[src/rtl/fp_pkg.sv]
// Shared types and constants for the single-precision FP adder datapath.
package fp_pkg;

  localparam int EXP_W  = 8;
  localparam int FRAC_W = 23;
  localparam int BIAS   = 127;

  // Biased exponent value reserved for Inf/NaN.
  localparam logic [EXP_W-1:0] EXP_MAX = {EXP_W{1'b1}};

  typedef enum logic [1:0] {
    RM_RNE = 2'd0,  // round to nearest, ties to even
    RM_RTZ = 2'd1,  // round toward zero
    RM_RUP = 2'd2,  // round toward +inf
    RM_RDN = 2'd3   // round toward -inf
  } rmode_t;

  typedef struct packed {
    logic              sign;
    logic [EXP_W-1:0]  exp;
    logic [FRAC_W-1:0] frac;
  } fp32_t;

  // True when the biased exponent encodes Inf or NaN.
  function automatic logic is_inf_nan(input logic [EXP_W-1:0] exp);
    return (exp == EXP_MAX);
  endfunction

endpackage

[src/rtl/fp_round_decide.sv]
// Combinational rounding decision: whether to add one ulp to the
// truncated fraction, given sign, LSB, guard/round/sticky and mode.
module fp_round_decide
  import fp_pkg::*;
(
  input  logic   sign,
  input  logic   lsb,
  input  logic   guard,
  input  logic   round_bit,
  input  logic   sticky,
  input  rmode_t rmode,
  output logic   inc
);

  logic any_s;

  assign any_s = guard | round_bit | sticky;

  // Select the increment rule for the requested rounding mode.
  always_comb begin
    inc = 1'b0;
    case (rmode)
      RM_RNE:  inc = guard & (lsb | round_bit | sticky);
      RM_RTZ:  inc = 1'b0;
      RM_RUP:  inc = ~sign & any_s;
      RM_RDN:  inc = sign & any_s;
      default: inc = 1'b0;
    endcase
  end

endmodule

[src/rtl/fp_round_pack.sv]
// Round-and-pack stage of the FP adder. Stage 1 captures the normalized
// operand and decides the rounding increment; stage 2 applies it, handles
// mantissa carry into the exponent and overflow, and drives the packed
// result. Both stages form a valid/ready pipeline with full backpressure.
module fp_round_pack #(
  parameter int EXP_W  = fp_pkg::EXP_W,
  parameter int FRAC_W = fp_pkg::FRAC_W
) (
  input  logic                    clk,
  input  logic                    rst_n,
  input  logic                    in_valid,
  output logic                    in_ready,
  input  logic                    in_sign,
  input  logic [EXP_W-1:0]        in_exp,
  input  logic [FRAC_W-1:0]       in_frac,
  input  logic [2:0]              in_grs,
  input  logic [1:0]              rmode,
  output logic                    out_valid,
  input  logic                    out_ready,
  output logic [EXP_W+FRAC_W:0]   out_result,
  output logic                    out_inexact,
  output logic                    out_overflow
);

  import fp_pkg::*;

  localparam int                 RES_W   = 1 + EXP_W + FRAC_W;
  localparam logic [EXP_W-1:0]   EXP_TOP = {EXP_W{1'b1}};
  localparam logic [EXP_W-1:0]   EXP_FIN = {{(EXP_W-1){1'b1}}, 1'b0};
  localparam logic [FRAC_W-1:0]  FRAC_0  = {FRAC_W{1'b0}};
  localparam logic [FRAC_W-1:0]  FRAC_1S = {FRAC_W{1'b1}};

  // Handshake
  logic adv1_s;
  logic adv2_s;

  // Stage 1 registers
  logic               s1_valid_q,   s1_valid_d;
  logic               s1_sign_q,    s1_sign_d;
  logic [EXP_W-1:0]   s1_exp_q,     s1_exp_d;
  logic [FRAC_W-1:0]  s1_frac_q,    s1_frac_d;
  rmode_t             s1_rmode_q,   s1_rmode_d;
  logic               s1_inc_q,     s1_inc_d;
  logic               s1_inexact_q, s1_inexact_d;

  // Stage 2 registers (drive the outputs directly)
  logic               s2_valid_q,    s2_valid_d;
  logic [RES_W-1:0]   s2_result_q,   s2_result_d;
  logic               s2_inexact_q,  s2_inexact_d;
  logic               s2_overflow_q, s2_overflow_d;

  // Stage 1 combinational
  rmode_t             in_rmode_s;
  logic               in_special_s;
  logic               round_inc_s;

  // Stage 2 combinational
  logic [FRAC_W:0]    sum_s;
  logic [EXP_W-1:0]   exp_rnd_s;
  logic               s1_special_s;
  logic               at_max_s;
  logic               ovf_s;
  logic               to_inf_s;
  logic [RES_W-1:0]   result_s;

  // A stage may advance when it is empty or its consumer is advancing;
  // in_ready is a pure combinational function of out_ready and the flags.
  assign adv2_s   = ~s2_valid_q | out_ready;
  assign adv1_s   = ~s1_valid_q | adv2_s;
  assign in_ready = adv1_s;

  assign in_rmode_s   = rmode_t'(rmode);
  assign in_special_s = is_inf_nan(in_exp);

  fp_round_decide u_round_decide (
    .sign      (in_sign),
    .lsb       (in_frac[0]),
    .guard     (in_grs[2]),
    .round_bit (in_grs[1]),
    .sticky    (in_grs[0]),
    .rmode     (in_rmode_s),
    .inc       (round_inc_s)
  );

  // Stage 1 next state: capture the beat and its rounding decision.
  always_comb begin
    s1_valid_d   = s1_valid_q;
    s1_sign_d    = s1_sign_q;
    s1_exp_d     = s1_exp_q;
    s1_frac_d    = s1_frac_q;
    s1_rmode_d   = s1_rmode_q;
    s1_inc_d     = s1_inc_q;
    s1_inexact_d = s1_inexact_q;
    if (adv1_s) begin
      s1_valid_d = in_valid;
      if (in_valid) begin
        s1_sign_d    = in_sign;
        s1_exp_d     = in_exp;
        s1_frac_d    = in_frac;
        s1_rmode_d   = in_rmode_s;
        // Inf/NaN pass through untouched and are never inexact.
        s1_inc_d     = in_special_s ? 1'b0 : round_inc_s;
        s1_inexact_d = in_special_s ? 1'b0 : (|in_grs);
      end else begin
        s1_sign_d = s1_sign_q;
      end
    end else begin
      s1_valid_d = s1_valid_q;
    end
  end

  // Stage 1 state register.
  always_ff @(posedge clk or negedge rst_n) begin
    if (!rst_n) begin
      s1_valid_q   <= 1'b0;
      s1_sign_q    <= 1'b0;
      s1_exp_q     <= {EXP_W{1'b0}};
      s1_frac_q    <= {FRAC_W{1'b0}};
      s1_rmode_q   <= RM_RNE;
      s1_inc_q     <= 1'b0;
      s1_inexact_q <= 1'b0;
    end else begin
      s1_valid_q   <= s1_valid_d;
      s1_sign_q    <= s1_sign_d;
      s1_exp_q     <= s1_exp_d;
      s1_frac_q    <= s1_frac_d;
      s1_rmode_q   <= s1_rmode_d;
      s1_inc_q     <= s1_inc_d;
      s1_inexact_q <= s1_inexact_d;
    end
  end

  // Apply the increment; a carry out of the fraction leaves it zero and
  // bumps the exponent (this also turns a denormal into exponent 1).
  assign sum_s     = {1'b0, s1_frac_q} + {{FRAC_W{1'b0}}, s1_inc_q};
  assign exp_rnd_s = s1_exp_q + {{(EXP_W-1){1'b0}}, sum_s[FRAC_W]};

  // Overflow: operand is the largest finite magnitude and the exact value
  // lies above it. For RNE that is exactly when rounding carries into the
  // all-ones exponent; for the directed modes any discarded bits count,
  // and the mode then decides between infinity and saturation.
  assign s1_special_s = is_inf_nan(s1_exp_q);
  assign at_max_s     = (s1_exp_q == EXP_FIN) && (s1_frac_q == FRAC_1S);
  assign ovf_s        = ~s1_special_s & at_max_s &
                        ((s1_rmode_q == RM_RNE) ? s1_inc_q : s1_inexact_q);

  // Decide whether an overflowing result rounds to infinity.
  always_comb begin
    to_inf_s = 1'b0;
    case (s1_rmode_q)
      RM_RNE:  to_inf_s = 1'b1;
      RM_RTZ:  to_inf_s = 1'b0;
      RM_RUP:  to_inf_s = ~s1_sign_q;
      RM_RDN:  to_inf_s = s1_sign_q;
      default: to_inf_s = 1'b0;
    endcase
  end

  // Assemble the packed result.
  always_comb begin
    result_s = {s1_sign_q, exp_rnd_s, sum_s[FRAC_W-1:0]};
    if (ovf_s) begin
      if (to_inf_s) begin
        result_s = {s1_sign_q, EXP_TOP, FRAC_0};
      end else begin
        result_s = {s1_sign_q, EXP_FIN, FRAC_1S};
      end
    end else begin
      result_s = {s1_sign_q, exp_rnd_s, sum_s[FRAC_W-1:0]};
    end
  end

  // Stage 2 next state: take stage 1's beat when the output may advance.
  always_comb begin
    s2_valid_d    = s2_valid_q;
    s2_result_d   = s2_result_q;
    s2_inexact_d  = s2_inexact_q;
    s2_overflow_d = s2_overflow_q;
    if (adv2_s) begin
      s2_valid_d = s1_valid_q;
      if (s1_valid_q) begin
        s2_result_d   = result_s;
        s2_inexact_d  = s1_inexact_q;
        s2_overflow_d = ovf_s;
      end else begin
        s2_result_d = s2_result_q;
      end
    end else begin
      s2_valid_d = s2_valid_q;
    end
  end

  // Stage 2 state register.
  always_ff @(posedge clk or negedge rst_n) begin
    if (!rst_n) begin
      s2_valid_q    <= 1'b0;
      s2_result_q   <= {RES_W{1'b0}};
      s2_inexact_q  <= 1'b0;
      s2_overflow_q <= 1'b0;
    end else begin
      s2_valid_q    <= s2_valid_d;
      s2_result_q   <= s2_result_d;
      s2_inexact_q  <= s2_inexact_d;
      s2_overflow_q <= s2_overflow_d;
    end
  end

  assign out_valid    = s2_valid_q;
  assign out_result   = s2_result_q;
  assign out_inexact  = s2_inexact_q;
  assign out_overflow = s2_overflow_q;

endmodule

[config.mk]
export PLATFORM = asap7
export DESIGN_NAME = fp_round_pack
export DESIGN_NICKNAME = d
export VERILOG_FILES = /design/src/rtl/fp_pkg.sv /design/src/rtl/fp_round_decide.sv /design/src/rtl/fp_round_pack.sv
export SDC_FILE = /design/constraint.sdc
export NUM_CORES = 1
export LEC_CHECK = 0
export BUFFER_PORTS_ARGS = -buffer_cell BUFx2_ASAP7_75t_R
export CORE_ASPECT_RATIO = 1.2
export CORE_UTILIZATION = 50
export CORNER = TC
export CTS_BUF_LIST = BUFx4_ASAP7_75t_R
export DETAILED_ROUTE_END_ITERATION = 16
export GPL_TIMING_DRIVEN = 0
export PLACE_DENSITY = 0.84
export SKIP_LAST_GASP = 1
export SYNTH_ARGS = -nofsm -noshare
export SYNTH_HDL_FRONTEND = slang
export SYNTH_SLANG_ARGS = --single-unit
[constraint.sdc]
# times in ps, capacitances in fF
create_clock -name clk -period 291 [get_ports clk]
set_input_delay 43.65 -clock clk [delete_from_list [all_inputs] [get_ports clk]]
set_output_delay 43.65 -clock clk [all_outputs]
set_load 1 [all_outputs]
# == Word level (Yosys, flattened, before mapping) ==
# Index checks and enable logic that the tools add are counted.
# op_classes
n_reduce_logical,6
add_sub_neg,2
bitwise,16
n_eq_ne,10
n_mux,7
# op_table
cell,count
31-bit 2-to-1 mux,1
23-bit by 1-bit adder with 24-bit output,1
8-bit equality test (second input constant),3
24-bit 2-to-1 mux,1
23-bit equality test (second input constant),1
8-bit by 1-bit adder with 8-bit output,1
2-bit equality test (second input constant),4
1-bit case mux with 4 select lines,2
1-bit OR,6
1-bit AND,5
1-bit NOT,5
2-bit by 1-bit equality test with 1-bit output (second input constant),2
2-bit logical NOT,2
2-bit AND reduction,2
1-bit 2-to-1 mux,3
3-bit OR reduction,1
1-bit logical AND,1
# word_totals
input_bits,41
word_cells,52
output_inout_bits,36
reg_bits,72

# == Logic depth before layout (Yosys ltp) ==
# Gate-level depths: netlist (run 1).
# depth
depth_word,5
ltp_mapped,8
depth_no_buf,5

# == Hierarchy ==
# From an unflattened synthesis (run 1), not the netlist that was laid out.
# hier_totals
cells_unflattened,387
hier_area_um2,56.527
# by_module_without_submodules
mod,seq_area_each_um2,cells_per_inst,instances,area_per_inst_um2
fp_round_pack,27.294,377,1,55.754
fp_round_decide,0.000,10,1,0.773

# == Worst setup path after synthesis (run 1) ==
# OpenSTA, ideal clock, no wires.
# synth_path
path_type,register -> register
start,register s1_frac_q[1]
end,"register s2_result_q[27], in the netlist out_result[27]"
slack_ps,-42.1
stages_incl_launch_ff,8
arrival_ps,324.5
setup_ps,8.5
path_buffers,2
required_ps,282.5
period_less_slack_ps,333.1
cell_sequence,DFFASRHQNx1 -> OR4x2 -> OR2x2 -> BUFx6f -> OR4x2 -> BUFx6f -> OR3x1 -> OA211x2
# synth_between
elab_chain_cells,5
word_cells_on_any_way,7
classes_between,add/sub: 2; eq/ne: 1; mux: 1; bitwise: 2; reduce/logical: 1
# synth_lines
item,line_no,text
start: declaration,fp_round_pack.sv:41,"logic [FRAC_W-1:0] s1_frac_q, s1_frac_d;"
start signal: assignment,fp_round_pack.sv:118,s1_frac_q <= {FRAC_W{1'b0}};
start signal: assignment,fp_round_pack.sv:126,s1_frac_q <= s1_frac_d;
branches (longest 4 deep; another with 23-bit by 1-bit adder with 24-bit output),n/a,
31-bit 2-to-1 mux (*),fp_round_pack.sv:162,if (ovf_s) begin
end signal: assignment,fp_round_pack.sv:197,s2_result_q <= {RES_W{1'b0}};
end signal: assignment,fp_round_pack.sv:202,s2_result_q <= s2_result_d;
end: declaration,fp_round_pack.sv:48,"logic [RES_W-1:0] s2_result_q, s2_result_d;"
# Every way passes the cells marked *.
# A chain may end at the register's enable or synchronous reset.

# == Final worst setup path (run 1) ==
# layout_path
start,register s1_frac_q[16]
end,"register s2_result_q[27], in the netlist out_result[27]"
# Same word-level chain as after synthesis.

==> results of run 1 <==
-- cells in the final DEF (no fill, tap or decap), types with 8 or more instances in the layout --
cell	instances
XNOR2x2	9
OAI21x1	16
BUFx2	124
BUFx4	10
TIEHIx1	72
OA211x2	14
AND2x2	9
BUFx6f	12
AO21x1	44
INVx1	40
AOI22x1	11
OR3x1	25
DFFASRHQNx1	72
NAND2x1	19
NOR2x1	39
OR4x1	15
BUFx3	53
OA22x2	8
-- through the flow --
step	instance area, um^2	std cells
4_1_cts	77.5	717
3_5_place_dp	69.7	628
5_1_grt	79.6	734
3_3_place_gp	69.7	628
6_report	79.6	734
2_1_floorplan	61.6	466
-- registers in the layout, indices dropped and copies added, names as in the netlist --
name          flops
out_result       32
s1_frac_q        23
s1_exp_q          8
s1_rmode_q        2
out_inexact       1
out_overflow      1
out_valid         1
s1_inc_q          1
s1_inexact_q      1
s1_sign_q         1
s1_valid_q        1
-- cell families (layout without fill, tap and decap cells) --
kind of cell | after synthesis | in the layout | share of synthesized area
xor gates and xnor gates | 9 | 9 | 0.0248
and+or+nand+nor | 130 | 130 | 0.207
other | 1 | 72 | 0.000752
DFF | 72 | 72 | 0.469
buffers and inverters | 66 | 248 | 0.0664
AOI/OAI and AO/OA | 117 | 117 | 0.232
-- layout make-up --
class	instances	share of cell area
buffer	21	0.0271
clock buffer	10	0.0128
clock inverter	6	0.00440
inverter	40	0.0220
multi-input combinational	256	0.343
sequential	72	0.343
tap	86	0.0315
tie	72	0.0396
timing repair buffer	171	0.176
-- power groups by stage --
stage | sequential [uW] | combinational, uW | clock [uW]
2_1_floorplan | 359 | 168 | 0
3_3_place_gp | 366 | 230 | 0
3_5_place_dp | 368 | 233 | 0
4_1_cts | 349 | 282 | 166
5_1_grt | 351 | 307 | 176
6_report | 348 | 294 | 165
-- metal layers --
metal | vias up | GRT usage
M5 | 0 | 0.0361
M2 | 2564 | 0.202
M3 | 408 | 0.214
M4 | 58 | 0.0284
M7 | - | 0
M1 | 1797 | -
M6 | 0 | 0
-- Yosys cell counts --
| cell | number |
|---|---|
| OR5x1 | 1 |
| OA21x2 | 6 |
| AO22x1 | 5 |
| TIEHIx1 | 1 |
| AND5x1 | 2 |
| OA31x2 | 2 |
| NOR3x1 | 3 |
| DFFASRHQNx1 | 72 |
| INVx1 | 40 |
| AO32x1 | 4 |
| AOI22x1 | 11 |
| BUFx4f | 1 |
| AND4x1 | 1 |
| AO21x1 | 44 |
| OA211x2 | 14 |
| AO221x1 | 2 |
| BUFx2 | 21 |
| BUFx3 | 2 |
| XNOR2x2 | 9 |
| NAND2x1 | 19 |
| BUFx6f | 2 |
| AOI21x1 | 2 |
| AND3x1 | 3 |
| OR2x2 | 8 |
| OR3x1 | 26 |
| AO31x2 | 1 |
| AND2x2 | 9 |
| AO211x2 | 2 |
| OAI21x1 | 16 |
| OR4x1 | 15 |
| OR4x2 | 4 |
| OA22x2 | 8 |
| NOR2x1 | 39 |
-- what timing repair did --
item,4_1_cts,5_1_grt
setup buffers,42,10
pin swaps,21,18
hold endpoints to repair,30,17
hold buffers,30,8
endpoints found under the setup margin,42,42
cloned,3,0
gates resized for setup,13,9
-- worst min-delay path, delay by kind of cell --
kind | cells | cell delay, ps
buffers and inverters | 2 | 33
AO/OA/AOI/OAI | 1 | 10
-- worst max path at each step --
stage	end	depth (start not counted)
after floorplan	out_result[27]$_DFFE_PN0P_	7
after global placement	out_result[27]$_DFFE_PN0P_	7
after detailed placement	out_result[27]$_DFFE_PN0P_	7
after CTS	out_result[27]$_DFFE_PN0P_	7
after global routing	out_result[27]$_DFFE_PN0P_	6
final	out_result[27]$_DFFE_PN0P_	6
==> impl_metrics.csv, run 1 <==
group,metric,value,unit
outcome,status,"finished with violations",
outcome,violations,"setup timing",
route,wl_m2,412,um
sta,fin_skew,5.46,ps
sta,fmax,3.18,GHz
cts,cts.path.max_buffers,2,
synth,syn_avg_cell_area,0.147,um^2
final_layout,seq_area,27.3,um^2
route,dr.pass1.iters,4,
min_path,hold_end,"out_valid$_DFFE_PN0P_",
setup_path,worstPathRequired,349,ps
cts,cts_root_buf,"BUFx4",
placement,dp_hpwl,927,um
sta,period_needed,314,ps
global_route,grt_pass1_vias,4345,
min_path,worstHoldStart,"out_ready",
final_layout,nets,684,
power,ir_drop,4.76,mV
sta,worst_pin_slew,58.7,ps
cts,clkTransAtPathRegs,24,ps
route,wl_per_cell,1.86,um
die,core,113,um^2
power,p_clk_frac,0.205,
final_layout,utilization,0.701,
sta,fin_crit_sh,1.08,
setup_path,cp_num_buf_inv,1,
setup_path,start_kind,"flop",
synth,synth_cells,395,
synth,synth.largest_area_cell,"DFFASRHQNx1",
setup_path,cp_max_fo,6,
synth,synth_cell_types,33,
synth,ys_seq_elements,72,
route,vias_per_cell,6.58,
power,p_switching,273,uW
die,rows,43,
global_route,overflow,0,
synth,synth_top_area_share,0.469,
route,ant_nets,0,
power,power_density,10100,nW/um^2
setup_path,r2r_end,"out_result[27]$_DFFE_PN0P_",
sta,report.final.setup_viol,31,
route,drtIter0Drc,134,
power,p_leak,0.0560,uW
synth,synth.area.top_cells,"DFFASRHQNx1 (47%), AO21x1 (6.6%), NOR2x1 (5.9%)",
setup_path,max_stage_delay,77,ps
die,die-width,11.8,um
route,wl_m3,734,um
sta,hold_viol_final,0,
setup_path,cp_top_family,"simple AND/OR/NAND/NOR gates",
power,internal-power,534,uW
route,drcViolationCount,0,
global_route,grt_max_degree,73,
power,pwr-share-seq,0.431,
global_route,grt_pass1_wl,2070,um
synth,synth_area,58.2,um^2
route,routed-wl-m4,161,um
sta,max_slew_margin,0.817,
global_route,grt_usage,0.0988,
setup_path,critPathKind,"flop to flop",
die,dieArea,164,um^2
cts,clock_sinks,72,
cts,cts_buffers,9,
sta,finalWorstSetupSlack,-23.1,ps
power,combinationalPowerShare,0.364,
flow_run,maxCapViolations,0,
min_path,min_path_type,"primary input to flop",
synth,ys_warn_count,1,
route,vias,4827,
sta,rsz0062_at_grt,"true",
die,initial_core_util,0.513,
final_layout,multi_input_area,27.3,um^2
setup_path,worst_setup_path_end_kind,"flop",
setup_path,reg2reg_slack,-23,ps
setup_path,arrival,372,ps
route,routed_wirelength,1360,um
placement,pre_cts_slack,-56.7,ps
setup_path,startpoint,"s1_frac_q[16]$_DFFE_PN0P_",
cts,clk_latency,65,ps
die,fp.dieH,13.8,um
final_layout,fillers,526,
setup_path,rr_startpoint,"s1_frac_q[16]$_DFFE_PN0P_",
final_layout,n_antenna_cell,0,
final_layout,layout-drive-gt1-share,0.421,
placement,port-buffer-count,76,
die,ios,77,
setup_path,critPathSlowestCell,"DFFASRHQNx1",
placement,gp_congestion,0.603,
sta,report.final.slew_viol_count,0,
sta,setup_tns,-326,ps
sta,hold_slack,6.42,ps
min_path,min_path_cells,3,
cts,htreeDepth,3,
cts,cts_tree,"done",
synth,ys_seq_area_frac,0.469,
route,highest_layer,"M5",
setup_path,path_cells,"OR4x1, OR3x1, OR4x2, BUFx6f, OR3x1, OA211x2",
power,switching_share,0.338,
power,total_power,807,uW
final_layout,area_growth,36.7,%
setup_path,ff2ff_path_depth,6,
setup_path,crit_top_cell,"OR3x1",
(Power assumes the default switching activity.)
==> run 2, diff against run 1 <==
--- a/config.mk
+++ b/config.mk
@@ -11,7 +11,6 @@
 export CORNER = TC
 export CTS_BUF_LIST = BUFx4_ASAP7_75t_R
 export DETAILED_ROUTE_END_ITERATION = 16
-export GPL_TIMING_DRIVEN = 0
 export PLACE_DENSITY = 0.84
 export SKIP_LAST_GASP = 1
 export SYNTH_ARGS = -nofsm -noshare
==> run 2 against run 1 <==
  * The flow still finishes with violations (setup timing)
  * Wire length is 1.8% higher
  * Die area is the same
  * Design area hardly changed
  * Non-clock buffer count did not move
  * Maximum frequency is 5.7% higher
  * Sequential power decreased by 1%
  * Global-route usage increased by 0.29 points
  * Worst hold slack got worse by 4.9 ps
  * Total power is 0.64% higher
  * Largest cell class unchanged
  * Largest power group unchanged
==> impl_metrics.csv, run 2 (synthesis gave the netlist of run 1 again) <==
group,metric,value,unit
power,total_power,812,uW
flow_run,maxCapViolations,0,
setup_path,reg2reg_slack,-6,ps
sta,period_needed,297,ps
cts,cts.path.max_buffers,2,
cts,htreeDepth,3,
cts,clkTransAtPathRegs,24,ps
cts,clock_sinks,72,
die,die-width,11.8,um
die,dieArea,164,um^2
power,switching_share,0.345,
cts,cts_buffers,9,
final_layout,mostFrequentLayoutCells,"BUFx2 (110), BUFx3 (73), DFFASRHQNx1 (72), TIEHIx1 (72), AO21x1 (44)",
power,p_leak,0.0558,uW
power,pwr-share-seq,0.423,
route,drtIter0Drc,100,
route,routed_wirelength,1390,um
placement,port-buffer-count,76,
placement,dp_hpwl,988,um
sta,report.final.setup_viol,18,
route,wl_per_cell,1.88,um
cts,clk_latency,63,ps
die,initial_core_util,0.513,
route,routed-wl-m4,168,um
final_layout,fillers,531,
setup_path,worst_setup_path_end_kind,"flop",
die,core,113,um^2
sta,worst_pin_slew,117,ps
sta,fin_crit_sh,1.02,
final_layout,layout-drive-gt1-share,0.424,
setup_path,worstPathRequired,347,ps
global_route,overflow,0,
die,fp.dieH,13.8,um
route,vias_per_cell,6.53,
setup_path,rr_startpoint,"s1_frac_q[20]$_DFFE_PN0P_",
final_layout,largest_register_ffs,32,
placement,gp_congestion,0.622,
sta,hold_viol_final,0,
sta,rsz0062_at_grt,"true",
outcome,violations,"setup timing",
final_layout,stdcell_area,79.6,um^2
route,wl_m3,750,um
setup_path,arrival,353,ps
placement,dp.cells,662,
global_route,grt_max_degree,48,
setup_path,cp_max_fo,5,
route,ant_nets,0,
route,wl_m2,412,um
final_layout,nets,687,
power,combinationalPowerShare,0.370,
outcome,status,"finished with violations",
power,ir_drop,5.41,mV
final_layout,final_common_cell,"BUFx2",
global_route,grt_pass1_vias,4531,
die,rows,43,
global_route,grt_pass1_wl,2140,um
power,power_density,10200,nW/um^2
power,p_switching,280,uW
sta,fmax,3.37,GHz
setup_path,critPathKind,"flop to flop",
route,vias,4814,
global_route,grt_usage,0.102,
power,p_clk_frac,0.207,
setup_path,startpoint,"s1_frac_q[20]$_DFFE_PN0P_",
min_path,min_path_type,"primary input to flop",
sta,max_slew_margin,0.634,
sta,finalWorstSetupSlack,-6.10,ps
route,dr.pass1.iters,4,
route,drcViolationCount,0,
final_layout,n_antenna_cell,0,
cts,cts_tree,"done",
min_path,worstHoldStart,"in_valid",
sta,fin_skew,4.21,ps
placement,place_area,73.0,um^2
setup_path,start_kind,"flop",
final_layout,area_growth,36.8,%
sta,report.final.slew_viol_count,0,
final_layout,stdcell_count,737,
cts,cts_root_buf,"BUFx4",
power,internal-power,532,uW
die,ios,77,
run 2: power by group through the flow:
stage / combinational, uW / sequential, uW / clock [uW]
6_report: 301 / 343 / 168
3_3_place_gp: 272 / 350 / 0
5_1_grt: 314 / 346 / 178
4_1_cts: 292 / 343 / 169
2_1_floorplan: 168 / 359 / 0
3_5_place_dp: 277 / 351 / 0
run 2: worst paths after layout:
kind	cells after the start	endpoint
worst min-delay path	3	s1_valid_q$_DFFE_PN0P_
worst max-delay path	6	out_result[17]$_DFFE_PN0P_
worst max register to register	6	out_result[17]$_DFFE_PN0P_
min in group asynchronous	2	s1_exp_q[4]$_DFFE_PN0P_
worst min register to register	1	out_result[3]$_DFFE_PN0P_
max in group asynchronous	3	out_result[7]$_DFFE_PN0P_
run 2: metal layers:
| metal | GRT usage | up-vias | share of wire |
|---|---|---|---|
| M7 | 0 | - | 0 |
| M6 | 0 | 0 | 0 |
| M5 | 0.0366 | 0 | 0.039 |
| M4 | 0.0301 | 57 | 0.12 |
| M3 | 0.219 | 399 | 0.54 |
| M2 | 0.209 | 2548 | 0.30 |
| M1 | - | 1810 | - |
run 2: what timing repair did:
item / in CTS / in global routing
gates cloned: 4 / 0
resized for setup: 4 / 5
hold buffers: 22 / 12
setup endpoints to repair: 31 / 31
setup buffers: 15 / 6
pin swaps: 18 / 30
endpoints found under the hold margin: 46 / 12
run 2: final cells by class:
class                           count  area (um^2)  area share
Multi-Input combinational cell    259         27.8       0.349
Tap cell                           86         2.51      0.0315
Clock inverter                      7        0.467     0.00586
Inverter                           40         1.75      0.0220
Clock buffer                        9        0.919      0.0115
Tie cell                           72         3.15      0.0396
Timing Repair Buffer              192         15.7       0.198
Sequential cell                    72         27.3       0.343
run 2: stage by stage:
| step | hold WS [ps] | worst slack [ps] | setup TNS [ps] | utilization |
|---|---|---|---|---|
| 5_1_grt | 0.770 | -11.3 | -171 | 0.702 |
| 6_report | 1.53 | -6.10 | -47.0 | 0.702 |
| 3_3_place_gp | 57.0 | -10.8 | -152 | 0.643 |
| 4_1_cts | 0.0572 | -2.40 | -2.63 | 0.686 |
| 2_1_floorplan | 22.5 | -40.2 | -561 | - |
| 3_5_place_dp | 57.5 | -17.5 | -194 | 0.643 |
run 2: critical path, stage by stage (launching register included):
cell	delay [ps]
DFFASRHQNx1	67
OR3x1	42
BUFx3	23
OR4x1	33
OR4x1	55
OR2x6	37
AO32x1	33
==> run 3, diff against run 2 <==
--- a/config.mk
+++ b/config.mk
@@ -7,11 +7,11 @@
 export LEC_CHECK = 0
 export BUFFER_PORTS_ARGS = -buffer_cell BUFx2_ASAP7_75t_R
 export CORE_ASPECT_RATIO = 1.2
-export CORE_UTILIZATION = 50
+export CORE_UTILIZATION = 53
 export CORNER = TC
 export CTS_BUF_LIST = BUFx4_ASAP7_75t_R
 export DETAILED_ROUTE_END_ITERATION = 16
-export PLACE_DENSITY = 0.84
+export PLACE_DENSITY = 0.88
 export SKIP_LAST_GASP = 1
 export SYNTH_ARGS = -nofsm -noshare
 export SYNTH_HDL_FRONTEND = slang
==> run 3 against run 2 <==
  * Combinational power barely moved
  * Clock skew fell by 0.61 ps
  * Sequential share of layout area rose by 0.26 points
  * The run still ends with setup timing unresolved
  * Critical path depth rose by 1
  * Sequential power barely moved
  * Setup slack improved by 0.37 ps
  * Core utilization rose by 3.2 points
==> impl_metrics.csv, run 3 (synthesis gave the netlist of run 1 again) <==
group,metric,value,unit
outcome,status,"finished with violations",
outcome,violations,"setup timing",
setup_path,rr_startpoint,"s1_frac_q[1]$_DFFE_PN0P_",
final_layout,stdcell_area,79.0,um^2
route,drtIter0Drc,141,
sta,max_slew_margin,0.578,
setup_path,worstPathRequired,349,ps
cts,cts_root_buf,"BUFx4",
global_route,grt_pass1_vias,4594,
final_layout,largest_register_ffs,32,
setup_path,start_kind,"flop",
final_layout,nets,684,
power,p_leak,0.0549,uW
die,fp.dieH,13.5,um
final_layout,utilization,0.733,
sta,report.final.slew_viol_count,0,
sta,fmax,3.37,GHz
sta,rsz0062_at_grt,"true",
die,initial_core_util,0.540,
placement,gp_congestion,0.626,
final_layout,stdcell_count,732,
final_layout,n_antenna_cell,0,
final_layout,seq_area,27.3,um^2
global_route,overflow,0,
cts,clkTransAtPathRegs,22,ps
min_path,min_path_type,"primary input to asynchronous set/reset pin",
setup_path,ff2ff_path_depth,7,
die,rows,42,
route,drcViolationCount,0,
cts,htreeDepth,3,
placement,dp_hpwl,980,um
cts,cts.path.max_buffers,2,
die,die-width,11.6,um
placement,pre_cts_slack,-17.9,ps
final_layout,area_growth,35.8,%
global_route,grt_pass1_wl,2140,um
setup_path,critPathKind,"flop to flop",
route,wl_per_cell,1.87,um
power,total_power,813,uW
route,routed_wirelength,1370,um
sta,report.final.setup_viol,22,
sta,fin_skew,3.60,ps
placement,dp.cells,662,
global_route,grt_max_degree,41,
cts,clk_latency,63,ps
flow_run,maxCapViolations,0,
route,dr.pass1.iters,4,
cts,cts_tree,"done",
setup_path,arrival,355,ps
route,vias_per_cell,6.71,
sta,worst_pin_slew,135,ps
sta,hold_viol_final,0,
placement,port-buffer-count,76,
final_layout,layout-drive-gt1-share,0.421,
global_route,grt_usage,0.106,
cts,cts_buffers,9,
final_layout,multi_input_area,27.6,um^2
setup_path,startpoint,"s1_frac_q[1]$_DFFE_PN0P_",
final_layout,mostFrequentLayoutCells,"BUFx2 (109), BUFx3 (75), DFFASRHQNx1 (72), TIEHIx1 (72), AO21x1 (44)",
final_layout,fillers,464,
cts,clock_sinks,72,
sta,fin_crit_sh,1.02,
power,power_density,10300,nW/um^2
die,dieArea,156,um^2
die,ios,77,
placement,place_area,73.1,um^2
die,core,108,um^2
route,vias,4912,
route,ant_nets,0,
setup_path,cp_max_fo,7,
final_layout,final_common_cell,"BUFx2",
power,ir_drop,4.81,mV
setup_path,worst_setup_path_end_kind,"flop",
sta,finalWorstSetupSlack,-5.74,ps
sta,period_needed,297,ps
run 3: changes by cell type in the layout (fill, tap and decap cells not counted), sizes merged:
cell / delta
INV: -2
OR3: -1
run 3: where the power goes:
group          total (uW)  internal [uW]  leakage, uW  switching, uW
Combinational         300            158       0.0405            143
Clock                 169           72.2      0.00159           97.1
Sequential            344            311       0.0128           32.4
run 3: final timing paths:
| path | end | slack, ps |
|---|---|---|
| max in group asynchronous | out_result[7]$_DFFE_PN0P_ | 205 |
| worst max-delay path | out_result[2]$_DFFE_PN0P_ | -6 |
| worst min-delay path | out_result[30]$_DFFE_PN0P_ | 1 |
| worst max register to register | out_result[2]$_DFFE_PN0P_ | -6 |
| worst min register to register | out_result[4]$_DFFE_PN0P_ | 56 |
| min in group clk | s1_rmode_q[0]$_DFFE_PN0P_ | 3 |
run 3: through the flow:
stage	setup TNS, ps	hold slack (ps)
global route	-232	-0.677
floorplan	-561	22.5
global placement	-56.7	56.9
finish	-75.5	1.23
CTS	-39.1	0.0845
detailed placement	-143	57.5
run 3: area by class of cell:
type,instances,area share
Tap cell,84,0.0310
Clock buffer,11,0.0142
Multi-Input combinational cell,258,0.349
Tie cell,72,0.0399
Clock inverter,5,0.00387
Sequential cell,72,0.345
Timing Repair Buffer,190,0.195
Inverter,40,0.0221
run 3: critical path: stages (launching register included):
cell and delay (ps):
DFFASRHQNx1 63, BUFx3 24, OR4x1 40, OR2x2 29
OR3x1 41, BUFx3 31, OA211x2 35, OA22x2 27
run 3: layer usage:
layer  global-route usage  vias to the layer above  wire (um)
M7                      0                        -          3
M6                      0                        2          0
M5                 0.0410                        2         65
M4                 0.0293                       79        166
M3                  0.233                      427        723
M2                  0.215                     2599        412
M1                      -                     1803          -
run 3: what timing repair did:
action	CTS	global route
setup endpoints to repair	30	31
gates cloned	1	1
endpoints found under the hold margin	20	13
setup buffers	12	7
hold buffers	20	13
pin swaps	13	23
gates resized for setup	1	2
